[config.mk]
export PLATFORM = asap7
export DESIGN_NAME = pos_cell_reader
export DESIGN_NICKNAME = d
export VERILOG_FILES = /design/src/rtl/md_pos_pkg.sv /design/src/rtl/pos_stream_fifo.sv /design/src/rtl/pos_cell_reader.sv
export SDC_FILE = /design/constraint.sdc
export NUM_CORES = 1
export LEC_CHECK = 0
export CAP_MARGIN = 20
export CORE_MARGIN = 1
export CORE_UTILIZATION = 45
export CORNER = TC
export DETAILED_ROUTE_END_ITERATION = 7
export DONT_BUFFER_PORTS = 1
export GPL_TIMING_DRIVEN = 0
export SLEW_MARGIN = 30
export SYNTH_ARGS = -nofsm -noshare
export SYNTH_HDL_FRONTEND = slang
export SYNTH_SLANG_ARGS = --single-unit
[constraint.sdc]
# times in ps, capacitances in fF
create_clock -name clk -period 550 [get_ports clk]
set_input_delay 27.5 -clock clk [delete_from_list [all_inputs] [get_ports clk]]
set_output_delay 27.5 -clock clk [all_outputs]
set_load 5 [all_outputs]
[src/rtl/md_pos_pkg.sv]
// Shared types and constants for the position-cell reader.
package md_pos_pkg;

  typedef enum logic [2:0] {
    IDLE,
    CNT_REQ,
    CNT_WAIT,
    STREAM,
    DRAIN,
    DONE
  } state_t;

  // Cycles from an address being presented to its data on cell_q.
  localparam int RAM_RD_LAT = 2;

  // Field layout of a RAM word: {posz, posy, posx}.
  localparam int COORD_W  = 32;
  localparam int POSX_LSB = 0;
  localparam int POSY_LSB = 32;
  localparam int POSZ_LSB = 64;

endpackage

[src/rtl/pos_stream_fifo.sv]
// Small synchronous FIFO carrying {last, pid, data} beats, with occupancy.
module pos_stream_fifo #(
  parameter int          WIDTH = 105,
  parameter int unsigned DEPTH = 4
) (
  input  logic                       clk,
  input  logic                       rst_n,
  input  logic                       push,
  input  logic [WIDTH-1:0]           push_data,
  input  logic                       pop,
  output logic [WIDTH-1:0]           pop_data,
  output logic [$clog2(DEPTH+1)-1:0] occupancy
);

  localparam int PW = (DEPTH > 1) ? $clog2(DEPTH) : 1;
  localparam int OW = $clog2(DEPTH + 1);

  logic [WIDTH-1:0] mem [DEPTH];
  logic [PW-1:0]    wr_ptr, rd_ptr;

  function automatic logic [PW-1:0] bump(input logic [PW-1:0] p);
    return (p == PW'(DEPTH - 1)) ? '0 : p + PW'(1);
  endfunction

  assign pop_data = mem[rd_ptr];

  // Storage, pointers and occupancy; storage is cleared so outputs read 0 after reset.
  always_ff @(posedge clk or negedge rst_n) begin
    if (!rst_n) begin
      for (int unsigned i = 0; i < DEPTH; i++) mem[i] <= '0;
      wr_ptr    <= '0;
      rd_ptr    <= '0;
      occupancy <= '0;
    end else begin
      if (push) begin
        mem[wr_ptr] <= push_data;
        wr_ptr      <= bump(wr_ptr);
      end
      if (pop) rd_ptr <= bump(rd_ptr);
      case ({push, pop})
        2'b10:   occupancy <= occupancy + OW'(1);
        2'b01:   occupancy <= occupancy - OW'(1);
        default: ;
      endcase
    end
  end

  a_no_overflow: assert property (@(posedge clk) disable iff (!rst_n)
    !(push && occupancy == OW'(DEPTH)));

endmodule

[src/rtl/pos_cell_reader.sv]
// Drains one cell position RAM into a ready/valid particle stream.
module pos_cell_reader
  import md_pos_pkg::*;
#(
  parameter int DATA_WIDTH   = 96,
  parameter int ADDR_WIDTH   = 8,
  parameter int PARTICLE_NUM = 220,
  parameter int FIFO_DEPTH   = 4
) (
  input  logic                  clk,
  input  logic                  rst_n,
  input  logic                  start,
  output logic                  busy,
  output logic                  done,
  output logic                  count_err,
  output logic [ADDR_WIDTH-1:0] particle_count,
  output logic [ADDR_WIDTH-1:0] cell_address,
  output logic                  cell_rden,
  output logic                  cell_wren,
  input  logic [DATA_WIDTH-1:0] cell_q,
  output logic                  out_valid,
  input  logic                  out_ready,
  output logic [DATA_WIDTH-1:0] out_data,
  output logic [ADDR_WIDTH-1:0] out_pid,
  output logic                  out_last
);

  localparam int OCC_W   = $clog2(FIFO_DEPTH + 1);
  localparam int ENTRY_W = DATA_WIDTH + ADDR_WIDTH + 1;
  localparam logic [ADDR_WIDTH-1:0] MAX_COUNT = ADDR_WIDTH'(PARTICLE_NUM - 1);

  state_t                state, state_next;
  logic [1:0]            wait_cnt;
  logic                  data_rden;
  logic [1:0]            pipe_vld;
  logic [ADDR_WIDTH-1:0] pipe_addr0, pipe_addr1;
  logic                  issue, capture, cnt_over, can_issue, push, pop;
  logic [ADDR_WIDTH-1:0] raw_count, clamped_count, issue_addr;
  logic [OCC_W-1:0]      occupancy;
  logic [OCC_W:0]        occ_next;
  logic [OCC_W+1:0]      demand;
  logic [ENTRY_W-1:0]    push_entry, head_entry;

  assign cell_wren     = 1'b0;
  assign raw_count     = cell_q[ADDR_WIDTH-1:0];
  assign cnt_over      = raw_count > MAX_COUNT;
  assign clamped_count = cnt_over ? MAX_COUNT : raw_count;

  assign out_valid = occupancy != '0;
  assign pop       = out_valid & out_ready;
  assign push      = pipe_vld[1];
  assign push_entry = {pipe_addr1 == particle_count, pipe_addr1, cell_q};
  assign {out_last, out_pid, out_data} = head_entry;

  // Reads are decided one cycle ahead (cell_rden is a flop), so the credit check
  // uses next-cycle occupancy plus every read that will still be outstanding.
  assign occ_next  = {1'b0, occupancy} + {{OCC_W{1'b0}}, push} - {{OCC_W{1'b0}}, pop};
  assign demand    = {1'b0, occ_next} + {{(OCC_W+1){1'b0}}, data_rden}
                   + {{(OCC_W+1){1'b0}}, pipe_vld[0]};
  assign can_issue = demand < (OCC_W+2)'(FIFO_DEPTH);

  // Next-state, read-issue and count-capture decisions.
  always_comb begin
    state_next = state;
    issue      = 1'b0;
    issue_addr = cell_address + ADDR_WIDTH'(1);
    capture    = 1'b0;
    case (state)
      IDLE:     if (start) state_next = CNT_REQ;
      CNT_REQ:  state_next = CNT_WAIT;
      CNT_WAIT: begin
        if (wait_cnt == 2'(RAM_RD_LAT - 1)) begin
          capture = 1'b1;
          if (clamped_count != '0) begin
            state_next = STREAM;
            issue      = 1'b1;
            issue_addr = ADDR_WIDTH'(1);
          end else begin
            state_next = DONE;
          end
        end
      end
      STREAM: begin
        if (cell_address == particle_count) state_next = DRAIN;
        else if (can_issue)                 issue      = 1'b1;
      end
      DRAIN: begin
        if (!data_rden && !pipe_vld[0] && occ_next == '0) state_next = DONE;
      end
      DONE:     state_next = IDLE;
      default:  state_next = IDLE;
    endcase
  end

  // State register and registered control outputs.
  always_ff @(posedge clk or negedge rst_n) begin
    if (!rst_n) begin
      state          <= IDLE;
      wait_cnt       <= '0;
      busy           <= 1'b0;
      done           <= 1'b0;
      count_err      <= 1'b0;
      particle_count <= '0;
      cell_rden      <= 1'b0;
      data_rden      <= 1'b0;
      cell_address   <= '0;
    end else begin
      state     <= state_next;
      wait_cnt  <= (state == CNT_WAIT) ? wait_cnt + 2'd1 : '0;
      busy      <= state_next != IDLE;
      done      <= state_next == DONE;
      count_err <= capture & cnt_over;
      if (capture) particle_count <= clamped_count;
      cell_rden <= issue | (state_next == CNT_REQ);
      data_rden <= issue;
      if (state_next == CNT_REQ) cell_address <= '0;
      else if (issue)            cell_address <= issue_addr;
    end
  end

  // Valid/address pipe aligned to the RAM read latency; the count read is not tracked.
  always_ff @(posedge clk or negedge rst_n) begin
    if (!rst_n) begin
      pipe_vld   <= '0;
      pipe_addr0 <= '0;
      pipe_addr1 <= '0;
    end else begin
      pipe_vld   <= {pipe_vld[0], data_rden};
      pipe_addr0 <= cell_address;
      pipe_addr1 <= pipe_addr0;
    end
  end

  pos_stream_fifo #(
    .WIDTH (ENTRY_W),
    .DEPTH (FIFO_DEPTH)
  ) u_fifo (
    .clk       (clk),
    .rst_n     (rst_n),
    .push      (push),
    .push_data (push_entry),
    .pop       (pop),
    .pop_data  (head_entry),
    .occupancy (occupancy)
  );

endmodule

==> flow_summary.ini <==
[routing]
drt_pre_antenna_iters = 4
wl_m4_um = 1080
drt_wl_total_um = 9290
drtIter0Drc = 602
top_layer = M5
via_per_inst = 6.98
ant_nets = 0
wl_m3_um = 4700
vias = 26700
routedWlPerCell_um = 2.42
wl_m2_um = 3320
drc_errors = 0

[sta]
slew_violations = 0
relSlewSlack_pct = 31.2
post-route-period-util_pct = 82.4
setup_viol = 0
hold_viol_final = 0
skew_ps = 11.9
finalWorstSetupSlack_ps = 96.9
period_minus_slack_ps = 453
timing.fmax_ghz = 2.21
setup_tns_ps = 0
rsz0062_at_grt = no
tightest_slew_ps = 220

[worst_hold_path]
hold_path_class = in2reg
worstHoldPathCells = 5
min-delay-start = cell_q[54]
hold_path_end = u_fifo.mem[159]

[grt]
grt_pass1_vias = 24700
grt_use_total_pct = 12.6
grt_max_degree = 152
grt_pass1_wl_um = 13900
gr-total-overflow = 0

[pwr]
internal-power_mw = 3.35
p_sw_mw = 2.29
p_clk_share_pct = 13.9
peakVddDrop_mv = 6.57
power.density_nw_per_um2 = 13100
total_power_mw = 5.65
power_frac_seq_pct = 32.6
switching_share_pct = 40.6
p_comb_share_pct = 53.5
p_leak_nw = 299

[yosys]
async_reset_ff_share_pct = 100
yosys.area.top_type_share_pct = 52.3
yosysWarnings = 1
synth_area_um2 = 341
syn-mean-instance-area_um2 = 0.142
yosys-top-cells-area = DFFASRHQNx1, AO21x1, NOR2x1
synthFlopType = DFFASRHQNx1
yosysMostFrequentCell = AO21x1
yosysSeqAreaShare_pct = 52.3
synth_area_leader_cell = DFFASRHQNx1
ys_seq_elements = 471
synth_commonest_cells = AO21x1, DFFASRHQNx1, NOR2x1
netlist-cell-type-count = 31
synth_cells = 2397

[place]
pre_cts_ws_ps = 104
gp_congestion = 0.557
port_buffers = 0
hpwl_um = 5970
placedInstanceArea_um2 = 371

[cts]
cts_tree = done
postCtsHoldBufs = 636
cts_setup_buffers = 0
clk_root_buffer_cell = BUFx8
insertion_delay_ps = 103
cts_htree_levels = 1
cts_sinks = 471
clockBufferDepth = 3
clk_pin_slew_ps = 20
numCtsBuffers = 28

[run]
maxCapViolCount = 0

[setup_path]
crit_chain = BUFx2 > INVx1 > NAND2x1 > FAx1 > INVx1 > OR4x1 > AND3x1 > BUFx2 > NAND2x1 > OA211x2
start_kind = flip-flop
crit_path_end_kind = flip-flop
r2r_end = cell_address[6]
rrSetupSlack_ps = 97
critPathMaxFanout = 10
slowest_delay_ps = 62
rr_worst_depth = 10
cp_slowest_cell = FAx1
worstSetupPathType = reg2reg
arrival_ps = 536
reg2reg_from = pipe_vld[1]
worstPathRequired_ps = 632

[floorplan]
boundaryPins = 227
die_w_um = 29.5
fp.dieH_um = 29.5
die_area_um2 = 872
start_util_pct = 45.5
coreArea_um2 = 750
rows = 101

[outcome]
status = finished, final reports clean

[cells_and_area]
fin_util_pct = 57.7
insertedDiodeCount = 0
final_area_um2 = 433
layout.nets = 3660
area_delta_synth_final_pct = 26.8
drive_gt1_share_pct = 35.6
==> metrics by stage <==
stage	hold slack, ps	instances
finish	3.38	3831
global route	0.571	3831
CTS	-70.7	3809
detailed placement	35.9	3124
global placement	30.1	3120
floorplan	6.34	2867
==> cell usage in the layout (no fill, tap or decap), types with 2 or more instances in the layout <==
master       instances
BUFx24               9
XOR2x2              10
XNOR2x2             11
AND5x1               2
OR5x1                3
TIEHIx1            471
AND2x2             225
OA21x2              17
OA31x2               2
INVx3                3
AO21x1             597
OAI21x1             10
BUFx2              820
DFFASRHQNx1        471
INVx1              256
NAND3x1              2
BUFx16f             26
AND3x1              18
BUFx10               4
OA211x2            113
NOR2x1             294
BUFx8               10
AO31x2               5
NAND2x1            125
OR3x1               15
OR2x2               13
AND4x1               5
INVx4                2
OR4x1                5
AOI21x1             25
==> power groups by stage <==
stage / Combinational [mW] / Clock, mW / Sequential [mW]
6_report: 3.02 / 0.788 / 1.84
5_1_grt: 3.15 / 0.822 / 1.86
4_1_cts: 2.99 / 0.794 / 1.84
3_5_place_dp: 2.69 / 0 / 1.86
3_3_place_gp: 2.65 / 0 / 1.86
2_1_floorplan: 2.32 / 0 / 1.83
==> cell families after synthesis <==
logic type | count (synthesis) | synth area share, %
and+or+nand+nor | 708 | 18.3
other | 2 | 0.0256
xor gates and xnor gates | 21 | 0.987
DFF | 471 | 52.3
adders and majority gates | 1 | 0.0598
AOI/OAI and AO/OA | 772 | 21.5
buffers and inverters | 422 | 6.83
==> worst max-delay path: cells and delay by family (launching register included) <==
kind	cells	cell delay, ps
buffers and inverters	4	133
flip-flops	1	59
adder cells (fa/ha/maj)	1	62
AND/OR/NAND/NOR	4	136
AO/OA/AOI/OAI	1	38
==> worst max path at each step <==
| stage | from | to | slack [ps] | cells past startpoint |
|---|---|---|---|---|
| 2_1_floorplan | u_fifo.occupancy[2] | cell_address[0] | 140 | 10 |
| 3_3_place_gp | pipe_vld[1] | cell_address[2] | 106 | 10 |
| 3_5_place_dp | pipe_vld[1] | cell_address[3] | 104 | 10 |
| 4_1_cts | pipe_vld[1] | cell_address[2] | 96 | 10 |
| 5_1_grt | pipe_vld[1] | cell_address[2] | 81 | 10 |
| 6_report | pipe_vld[1] | cell_address[6] | 97 | 10 |
==> layer usage <==
| metal | vias to the layer above | GRT usage [%] |
|---|---|---|
| M1 | 9603 | - |
| M2 | 15100 | 29.4 |
| M3 | 1869 | 27.2 |
| M4 | 188 | 3.32 |
| M5 | 0 | 1.69 |
| M6 | 0 | 0 |
| M7 | - | 0 |
==> state kept, by name, indices dropped and copies added (netlist names), 2 cells and up <==
name / cells
u_fifo.mem: 420
u_fifo.rd_ptr: 2
wait_cnt: 2
u_fifo.occupancy: 3
cell_address: 8
state: 3
pipe_vld: 2
u_fifo.wr_ptr: 2
pipe_addr1: 8
pipe_addr0: 8
particle_count: 8
==> final cells by class <==
cell class	count	area, um2
Timing Repair Buffer	662	51.6
Buffer	166	12.1
Clock inverter	7	0.816
Fill cell	3936	317
Inverter	256	11.2
Tie cell	472	20.6
Tap cell	253	7.38
Sequential cell	471	179
Multi-Input combinational cell	1502	139
Clock buffer	42	10.9
Power figures use the tool's default switching activity.
